## config.mk

```make
export PLATFORM = ihp-sg13g2
export DESIGN_NAME = mem_access_ctrl
export DESIGN_NICKNAME = d
export VERILOG_FILES = /design/src/rtl/mem_access_ctrl.sv
export SDC_FILE = /design/constraint.sdc
export NUM_CORES = 1
export LEC_CHECK = 0
export ABC_AREA = 1
export BUFFER_PORTS_ARGS = -buffer_cell sg13g2_buf_1
export CORE_MARGIN = 25
export CORE_UTILIZATION = 50
export DETAILED_ROUTE_END_ITERATION = 12
export PLACE_DENSITY = 0.78
export SLEW_MARGIN = 20
export SYNTH_ARGS = -nofsm -noshare
export SYNTH_HDL_FRONTEND = slang
export SYNTH_SLANG_ARGS = --single-unit
```

## constraint.sdc

```tcl
create_clock -name clk -period 1.8 [get_ports clk]
set_input_delay 0.27 -clock clk [delete_from_list [all_inputs] [get_ports clk]]
set_output_delay 0.27 -clock clk [all_outputs]
set_load 0.1 [all_outputs]
```

## src/rtl/mem_access_ctrl.sv

```systemverilog
// MEM-stage data-memory access controller: decodes the EX/MEM memory bundle,
// runs one req/ack transaction per op and returns extended load data.
module mem_access_ctrl #(
  parameter int TIMEOUT_CYCLES = 16,
  parameter int CNT_W          = 5
) (
  input  logic        clk,
  input  logic        rst,
  input  logic [11:0] EX_MEM_mem,
  input  logic [31:0] EX_MEM_addr,
  input  logic [31:0] EX_MEM_wdata,
  output logic        dmem_req,
  output logic        dmem_we,
  output logic [31:0] dmem_addr,
  output logic [3:0]  dmem_be,
  output logic [31:0] dmem_wdata,
  input  logic        dmem_ack,
  input  logic [31:0] dmem_rdata,
  output logic        mem_stall,
  output logic        load_valid,
  output logic [31:0] load_data,
  output logic        align_err,
  output logic        bus_err
);

  typedef enum logic [1:0] {IDLE, BUSY, DONE} state_t;

  localparam logic [CNT_W-1:0] CNT_LAST = CNT_W'(TIMEOUT_CYCLES - 1);

  state_t             state_reg;
  logic [CNT_W-1:0]   cnt_reg;
  logic               req_reg;
  logic               we_reg;
  logic [31:0]        addr_reg;
  logic [3:0]         be_reg;
  logic [31:0]        wdata_reg;
  logic               rd_reg;
  logic [1:0]         size_reg;
  logic               uns_reg;
  logic [1:0]         off_reg;
  logic               load_valid_reg;
  logic [31:0]        load_data_reg;
  logic               align_err_reg;
  logic               bus_err_reg;

  logic        mem_read;
  logic        mem_write;
  logic [1:0]  size;
  logic        load_uns;
  logic [1:0]  off;
  logic        illegal;
  logic        misaligned;
  logic        launch;
  logic [3:0]  be_next;
  logic [31:0] wdata_next;
  logic [3:0]  byte_be;
  logic [31:0] ext_data;
  logic [7:0]  rd_lane [4];
  logic        reserved_unused;

  assign mem_read   = EX_MEM_mem[0];
  assign mem_write  = EX_MEM_mem[1];
  assign size       = EX_MEM_mem[3:2];
  assign load_uns   = EX_MEM_mem[4];
  assign off        = EX_MEM_addr[1:0];
  assign reserved_unused = ^EX_MEM_mem[11:5];

  assign illegal    = mem_read & mem_write;
  assign misaligned = (size == 2'b01) ? off[0] :
                      (size[1] ? (off != 2'b00) : 1'b0);
  assign launch     = (state_reg == IDLE) & (mem_read | mem_write) & ~illegal & ~misaligned;

  // Byte-lane selects for byte stores and byte-lane views of read data.
  genvar gi;
  generate
    for (gi = 0; gi < 4; gi++) begin : g_lane
      assign byte_be[gi] = (off == 2'(gi));
      assign rd_lane[gi] = dmem_rdata[8*gi +: 8];
    end
  endgenerate

  always_comb begin
    be_next    = 4'b1111;
    wdata_next = EX_MEM_wdata;
    case (size)
      2'b00: begin
        be_next    = byte_be;
        wdata_next = {4{EX_MEM_wdata[7:0]}};
      end
      2'b01: begin
        be_next    = off[1] ? 4'b1100 : 4'b0011;
        wdata_next = {2{EX_MEM_wdata[15:0]}};
      end
      default: begin
        be_next    = 4'b1111;
        wdata_next = EX_MEM_wdata;
      end
    endcase
  end

  // Extension uses the size/offset latched at launch, not the live bundle.
  always_comb begin
    logic [7:0]  sel_byte;
    logic [15:0] sel_half;
    sel_byte = rd_lane[off_reg];
    sel_half = off_reg[1] ? dmem_rdata[31:16] : dmem_rdata[15:0];
    ext_data = dmem_rdata;
    case (size_reg)
      2'b00:   ext_data = uns_reg ? {24'd0, sel_byte} : {{24{sel_byte[7]}}, sel_byte};
      2'b01:   ext_data = uns_reg ? {16'd0, sel_half} : {{16{sel_half[15]}}, sel_half};
      default: ext_data = dmem_rdata;
    endcase
  end

  always_ff @(posedge clk or negedge rst) begin
    if (!rst) begin
      state_reg      <= IDLE;
      cnt_reg        <= '0;
      req_reg        <= 1'b0;
      we_reg         <= 1'b0;
      addr_reg       <= '0;
      be_reg         <= '0;
      wdata_reg      <= '0;
      rd_reg         <= 1'b0;
      size_reg       <= '0;
      uns_reg        <= 1'b0;
      off_reg        <= '0;
      load_valid_reg <= 1'b0;
      load_data_reg  <= '0;
      align_err_reg  <= 1'b0;
      bus_err_reg    <= 1'b0;
    end else begin
      load_valid_reg <= 1'b0;
      align_err_reg  <= 1'b0;
      bus_err_reg    <= 1'b0;
      case (state_reg)
        IDLE: begin
          if (mem_read | mem_write) begin
            if (illegal) begin
              bus_err_reg <= 1'b1;
            end else if (misaligned) begin
              align_err_reg <= 1'b1;
            end else begin
              req_reg   <= 1'b1;
              we_reg    <= mem_write;
              addr_reg  <= {EX_MEM_addr[31:2], 2'b00};
              be_reg    <= be_next;
              wdata_reg <= wdata_next;
              rd_reg    <= mem_read;
              size_reg  <= size;
              uns_reg   <= load_uns;
              off_reg   <= off;
              cnt_reg   <= '0;
              state_reg <= BUSY;
            end
          end
        end
        BUSY: begin
          cnt_reg <= cnt_reg + CNT_W'(1);
          // An ack on the final allowed cycle still counts as success.
          if (dmem_ack) begin
            req_reg        <= 1'b0;
            load_valid_reg <= rd_reg;
            if (rd_reg) load_data_reg <= ext_data;
            state_reg      <= DONE;
          end else if (cnt_reg == CNT_LAST) begin
            req_reg        <= 1'b0;
            bus_err_reg    <= 1'b1;
            load_valid_reg <= rd_reg;
            if (rd_reg) load_data_reg <= '0;
            state_reg      <= DONE;
          end
        end
        DONE: begin
          state_reg <= IDLE;
        end
        default: begin
          state_reg <= IDLE;
          req_reg   <= 1'b0;
        end
      endcase
    end
  end

  // Stall is gated by reset so a held bundle cannot stall the pipe during reset.
  assign mem_stall  = rst & ((state_reg == BUSY) | launch);
  assign dmem_req   = req_reg;
  assign dmem_we    = we_reg;
  assign dmem_addr  = addr_reg;
  assign dmem_be    = be_reg;
  assign dmem_wdata = wdata_reg;
  assign load_valid = load_valid_reg;
  assign load_data  = load_data_reg;
  assign align_err  = align_err_reg;
  assign bus_err    = bus_err_reg;

endmodule
```

Word level (Yosys, flattened, before mapping):

Cells that the tools add are included.

* output and inout bits: 106
* logic and storage cells: 96
* register bits after elaboration: 116

* multiplexer cells: 44
* reduce and logical (&&, ||, !) cells: 12
* bitwise logic cells: 11
* $add $sub $neg: 1
* equal/unequal tests: 12
* order comparisons: 1

Operators with widths (number)
* $mux 32: 6
* $pmux 32 s2: 2
* $mux 1: 18
* $bmux 8 s2: 1
* $mux 16: 1
* $mux 8: 2
* $mux 5: 3
* $reduce_and 4->1: 3
* $mux 2: 5
* $pmux 5 s2: 1
* $eq 2x1->1 const B: 4
* $logic_not 2->1: 4
* $pmux 4 s2: 1
* $eq 2x2->1 const B: 3
* $reduce_bool 2->1: 3
* $add 5x1->5 const B: 1
* $and 1x1->1: 5
* $eq 5x4->1 const B: 1
* $reduce_and 5->1: 1
* $mux 4: 1
* $ne 2x2->1 const B: 2
* $pmux 2 s2: 1
* $ge 3x3->1 const B: 1
* $ne 3x3->1 const B: 1
* 7 further kinds: 10

Logic depth before layout (Yosys ltp):

Gate-level depths: netlist of run 1.

* depth after elaboration: 8
* gate-level depth with buffers: 10
* mapped depth without buffers: 9

Least setup slack after synthesis of run 1:

No wires, ideal clock.

* kind: input-to-output
* start point: in EX_MEM_mem[3]
* end point: out mem_stall
* stages on the path: 6
* arrival time: 1196 ps
* setup slack: 334 ps
* data required time: 1530 ps
* cells stage by stage: buf_1 -> a22oi_1 -> buf_2 -> nand3b_1 -> nand2_1 -> and2_1

* word-level cells in the longest chain between the ends: 6
* elaborated cells on any way between the ends: 7

RTL lines
* start, declared: RTL line 9 `input logic [11:0] EX_MEM_mem,`
* $eq 2x1->1 or $mux 1 (tied branches): RTL line 69, 70
* $mux 1 *: RTL line 69 `assign misaligned = (size == 2'b01) ? off[0] :`
* $not 1->1 (no source line) *
* $and 1x1->1 *: RTL line 71 `assign launch = (state_reg == IDLE) & (mem_read | mem_write) & ~illegal & ~misaligned;`
* $or 1x1->1 *: RTL line 186 `assign mem_stall = rst & ((state_reg == BUSY) | launch);`
* $and 1x1->1 *: RTL line 186
* end, declared: RTL line 19 `output logic mem_stall,`

Every way passes the cells marked *; elsewhere a longest branch is shown, timed or not.

Final worst setup path of run 1:

Same ends and word-level chain as after synthesis.

==> flow_metrics.env, run 1 <==
export IMPL_post_dp_cell_area_um2=11820
export IMPL_worst_pin_slew_ps=480.9
export IMPL_synth_avg_cell_area_um2=16.81
export IMPL_clk_pin_slew_ps=20
export IMPL_path_cells="buf_1 > inv_2 > nand2_2 > a22oi_1 > buf_1 > nand3b_1 > nand2_1 > and2_1 > buf_8"
export IMPL_globalRoutemetal3Util_pct=15.68
export IMPL_utilization_pct=67.40
export IMPL_top_usage_layer="Metal2"
export IMPL_core_rowCount=37
export IMPL_globalRouteOverflowTotal=0
export IMPL_finalHoldViolations=0
export IMPL_layout_cells_non_filler=909
export IMPL_crit_buf_inv=4
export IMPL_post_route_min_period_ps=1540
export IMPL_crit_top_cell="buf_1"
export IMPL_syn_cell_area_um2=10180
export IMPL_violations="fanout limit"
export IMPL_cp_required_ps=1530
export IMPL_cts_setup_buffers=0
export IMPL_cts_hold_buffers=0
export IMPL_ys_seq_area_share_pct=55.80
export IMPL_use_metal4_pct=0.4122
export IMPL_powerDensity_nw_per_um2=1058
export IMPL_firstDrtPassIters=4
export IMPL_fin_area_um2=13390
export IMPL_final_cell_mix="buf_1, nand2_1, dfrbpq_1"
export IMPL_cp_arrival_ps=1270
export IMPL_cts_tree="built"
export IMPL_status="finished with violations"
export IMPL_critPathSlowestCell="nand3b_1"
export IMPL_drcViolationCount=0
export IMPL_diodes=0
export IMPL_layout_drive_gt1_share_pct=9.571
export IMPL_clk_latency_ps=360
export IMPL_root_buffer="buf_8"
export IMPL_coreArea_um2=19870
export IMPL_grt_pass1_wl_mm=38.64
export IMPL_fin_worst_skew_ps=13.45
export IMPL_ant_nets=0
export IMPL_die_h_um=192.7
export IMPL_slew_viol_final=0
export IMPL_hold_path_class="in -> reg"
export IMPL_ys_ff_latch=116
export IMPL_avgViaCountPerCell=5.801
export IMPL_num_io_pins=217
export IMPL_htreeDepth=5
export IMPL_setup_viol=0
export IMPL_clk_path_buf_depth=3
export IMPL_rsz0062_at_grt="false"
export IMPL_drt_iter0_drc=270
export IMPL_vias=5273
export IMPL_grt_usage_pct=9.257
export IMPL_antenna_found_initial=0
export IMPL_layout_commonest_cell="buf_1"
export IMPL_die_width_um=192.7
export IMPL_gp_congestion=0.6139
export IMPL_grt_pass1_vias=5459
export IMPL_grt_use_metal2_pct=21.58
export IMPL_fmax_mhz=649.3
export IMPL_cp_max_fo=6
export IMPL_yosys_warnings=1
export IMPL_setup_tns_ps=0
export IMPL_n_tap_cell=0
export IMPL_crit_family="simple AND/OR/NAND/NOR gates"
export IMPL_fill_cells=957
export IMPL_drv_cap=0
export IMPL_max_stage_delay_ps=180
export IMPL_port_buffers=207
export IMPL_grt_max_degree=17
export IMPL_die_area_um2=37140
export IMPL_wirelength_mm=26.00
export IMPL_start_kind="primary input"
export IMPL_crit_type="in -> out"
export IMPL_drv_fanout=1
export IMPL_wire_per_inst_um=28.61
export IMPL_p_leak_nw=504.3
export IMPL_dp_cells=848
export IMPL_cp_end_kind="output pin"
export IMPL_syn_inst=606
export IMPL_cts_resized=0
export IMPL_start_util_pct=51.25
export IMPL_ir_drop_mv=16.74
export IMPL_slew_headroom_pct=80.82
export IMPL_clock_sinks=116
export IMPL_cts_buffers=49
export IMPL_nets=1010
export IMPL_place_hpwl_mm=20.99
export IMPL_fin_crit_sh_pct=85.56
export IMPL_syn2layout_area_growth_pct=31.52
export IMPL_synth_distinct_cells=27
[power breakdown]
part,switching (mW),internal [mW]
clock network,1.04,2.65
registers,0.372,4.87
logic,4.30,0.934
[per-stage QoR]
step	total power [mW]	hold WS, ps	worst slack (ps)
after floorplan	9.494	276.3	334.4
after global routing	14.67	62.78	130.6
final	14.17	96.73	259.9
after global placement	10.41	276.8	282.8
after detailed placement	10.51	279.9	224.3
after CTS	14.24	69.20	252.3
[kinds of logic (layout without fill, tap and decap cells)]
family,after synthesis,after routing,synth area share (%)
xor+xnor,1,1,0.1425
buf+inv,70,372,6.022
flops,116,116,55.80
other cells,1,2,0.07127
simple gates,300,300,23.91
mux,32,32,5.701
compound gates,86,86,8.352
[final timing paths]
kind / end / from / slack, ps / cells past startpoint
worst min register to register: dmem_wdata[28] / dmem_wdata[28] / 290 / 2
worst min-delay path: dmem_wdata[20] / EX_MEM_wdata[20] / 100 / 3
min in group asynchronous: dmem_addr[13] / rst / 280 / 1
worst max register to register: dmem_addr[13] / state_reg[0] / 340 / 6
worst max-delay path: mem_stall / EX_MEM_mem[3] / 260 / 9
max in group asynchronous: dmem_wdata[9] / rst / 970 / 4
[worst min-delay path, cell delays in order]
cell	delay, ps
buf_1	50
nand2_1	40
nand3_1	50
[area by class of cell]
type                    instances  area (um2)  area share (%)
multi-input cells             419        3881           28.98
repair buffers                278        2063           15.40
clock inverters                12       65.32          0.4877
flip-flops and latches        116        5683           42.43
inverters                      33       183.3           1.368
tie cells                       2       14.52          0.1084
clock buffers                  49        1504           11.23
[routing by layer]
layer,vias to the layer above,wire length (um),part of all wire (%)
Metal1,2686,-,-
Metal2,2366,12410,48
Metal3,217,12360,48
Metal4,4,1200,4.6
Metal5,-,28,0.11
[cells in the mapped netlist]
| cell | n | area [um2] |
|---|---|---|
| buf_8 | 4 | 94.35 |
| tielo | 1 | 7.258 |
| inv_1 | 31 | 168.7 |
| a221oi_1 | 8 | 116.1 |
| a22oi_1 | 11 | 119.3 |
| a21o_1 | 2 | 25.40 |
| nor2_1 | 17 | 123.4 |
| nand3b_1 | 1 | 12.70 |
| nor2b_1 | 10 | 90.72 |
| nand2_2 | 23 | 250.4 |
| buf_4 | 10 | 145.2 |
| inv_2 | 2 | 14.52 |
| nor3_2 | 1 | 16.33 |
| nand3_1 | 37 | 335.7 |
| nand2_1 | 183 | 1328 |
| xnor2_1 | 1 | 14.52 |
| buf_1 | 10 | 72.58 |
| buf_2 | 13 | 117.9 |
| nor2_2 | 3 | 32.66 |
| nand2b_1 | 12 | 108.9 |
| and2_1 | 2 | 18.14 |
| mux2_1 | 32 | 580.6 |
| a21oi_1 | 21 | 190.5 |
| dfrbpq_1 | 116 | 5683 |
| nor3_1 | 1 | 9.072 |
| nand4_1 | 10 | 108.9 |
| o21ai_1 | 44 | 399.2 |
Note: power is estimated with default switching activity, not from simulation.
==> run 2, diff against run 1 <==
--- a/config.mk
+++ b/config.mk
@@ -7,10 +7,12 @@
 export LEC_CHECK = 0
 export ABC_AREA = 1
 export BUFFER_PORTS_ARGS = -buffer_cell sg13g2_buf_1
+export CELL_PAD_IN_SITES_DETAIL_PLACEMENT = 1
+export CELL_PAD_IN_SITES_GLOBAL_PLACEMENT = 1
 export CORE_MARGIN = 25
-export CORE_UTILIZATION = 50
+export CORE_UTILIZATION = 43
 export DETAILED_ROUTE_END_ITERATION = 12
-export PLACE_DENSITY = 0.78
+export PLACE_DENSITY = 0.86
 export SLEW_MARGIN = 20
 export SYNTH_ARGS = -nofsm -noshare
 export SYNTH_HDL_FRONTEND = slang
==> flow_metrics.env, run 2 (synthesis results as in run 1) <==
export IMPL_status="finished with violations"
export IMPL_violations="fanout limit"
export IMPL_cts_setup_buffers=0
export IMPL_drt_iter0_drc=293
export IMPL_crit_start="state_reg[0]"
export IMPL_cp_end_kind="output pin"
export IMPL_cts_resized=0
export IMPL_globalRoutemetal3Util_pct=15.39
export IMPL_grt_pass1_wl_mm=44.24
export IMPL_ir_drop_mv=21.00
export IMPL_hold_path_class="in -> reg"
export IMPL_setup_viol=0
export IMPL_grt_max_degree=17
export IMPL_fin_crit_sh_pct=86.49
export IMPL_start_util_pct=43.99
export IMPL_htreeDepth=5
export IMPL_crit_type="reg -> out"
export IMPL_wirelength_mm=29.41
export IMPL_place_hpwl_mm=23.39
export IMPL_top_usage_layer="Metal2"
export IMPL_critPathCapture="mem_stall"
export IMPL_start_kind="flop"
export IMPL_avgViaCountPerCell=5.766
export IMPL_final_cell_mix="buf_1, nand2_1, dfrbpq_1"
export IMPL_slew_viol_final=0
export IMPL_cts_hold_buffers=0
export IMPL_syn2layout_area_growth_pct=31.61
export IMPL_utilization_pct=57.89
export IMPL_reg2reg_from="cnt_reg[0]"
export IMPL_slew_headroom_pct=81.01
export IMPL_nets=1013
export IMPL_diodes=0
export IMPL_grt_usage_pct=9.469
export IMPL_powerDensity_nw_per_um2=1064
export IMPL_core_rowCount=40
export IMPL_drcViolationCount=0
export IMPL_clk_pin_slew_ps=20
export IMPL_p_leak_nw=607.0
export IMPL_r2r_setup_slack_ps=410
export IMPL_globalRouteOverflowTotal=0
export IMPL_clk_latency_ps=370
export IMPL_cp_required_ps=1530
export IMPL_worst_pin_slew_ps=476.2
export IMPL_r2r_end="load_data[25]"
export IMPL_clk_path_buf_depth=3
export IMPL_die_width_um=203.9
export IMPL_ant_nets=0
export IMPL_gp_congestion=0.6045
export IMPL_coreArea_um2=23150
export IMPL_firstDrtPassIters=4
export IMPL_num_io_pins=217
export IMPL_die_h_um=203.9
export IMPL_die_area_um2=41570
export IMPL_drv_cap=0
export IMPL_port_buffers=207
export IMPL_cts_tree="built"
export IMPL_grt_use_metal2_pct=23.14
export IMPL_dp_cells=851
export IMPL_layout_drive_gt1_share_pct=9.320
export IMPL_use_metal4_pct=0.1793
export IMPL_n_tap_cell=0
export IMPL_layout_commonest_cell="buf_1"
export IMPL_cp_max_fo=7
export IMPL_worstRegToRegCells=6
export IMPL_drv_fanout=1
export IMPL_layout_cells_non_filler=912
export IMPL_power_total_mw=14.26
export IMPL_finalHoldViolations=0
export IMPL_root_buffer="buf_8"
export IMPL_wire_per_inst_um=32.25
export IMPL_cp_arrival_ps=1290
export IMPL_cts_buffers=49
export IMPL_fin_worst_skew_ps=10.92
export IMPL_vias=5259
export IMPL_post_route_min_period_ps=1557
export IMPL_clock_sinks=116
export IMPL_setup_tns_ps=0
export IMPL_rsz0062_at_grt="false"
export IMPL_grt_pass1_vias=5849
export IMPL_fmax_mhz=642.3
export IMPL_antenna_found_initial=0
==> run 2: changes by cell type in the layout (fill, tap and decap cells not counted) <==
cell   before  now
buf_4       0    1
buf_1     269  274
buf_8      35   34
buf_2       7    5
==> run 2: worst min path at each step <==
stage,start,endpoint,cells after the start
final,EX_MEM_mem[1],rd_reg,2
after global routing,EX_MEM_addr[30],dmem_addr[30],2
after CTS,EX_MEM_addr[7],dmem_addr[7],2
after detailed placement,dmem_wdata[1],dmem_wdata[1],2
after global placement,load_data[14],load_data[14],2
after floorplan,rd_reg,rd_reg,2
==> run 2: where the power goes <==
part | switching, mW | total [mW] | internal, mW
logic | 4.36 | 5.29 | 0.935
registers | 0.394 | 5.27 | 4.87
clock network | 1.05 | 3.70 | 2.65
total | 5.80 | 14.3 | 8.46
==> run 2: final cells by class <==
| class | instances | area [um2] |
|---|---|---|
| Clock buffer | 49 | 1504 |
| Clock inverter | 12 | 65.32 |
| Fill cell | 1574 | 9749 |
| Inverter | 33 | 183.3 |
| Multi-Input combinational cell | 419 | 3881 |
| Sequential cell | 116 | 5683 |
| Tie cell | 2 | 14.52 |
| Timing Repair Buffer | 281 | 2072 |
==> run 2: critical path: stages (launching register included) <==
cell	delay [ps]
dfrbpq_1	210
inv_1	60
nor2_2	140
inv_1	160
nand2_1	90
and2_1	130
buf_8	120
==> run 2: stage by stage <==
stage | hold WS [ps] | instance area, um2 | worst slack (ps)
final | 91.84 | 13400 | 243.2
after global routing | 68.78 | 13400 | 131.6
after CTS | 72.27 | 13400 | 231.0
after detailed placement | 282.2 | 11830 | 144.1
after global placement | 275.5 | 11830 | 228.5
after floorplan | 276.3 | 10190 | 334.4
==> run 2: metal layers <==
metal   up-vias  part of all wire (%)  wire length (um)
Metal4        5                   1.9               554
Metal3       94                    46             13560
Metal2     2457                    52             15290
Metal1     2703                     -                 -
Metal5        -                 0.024                 7
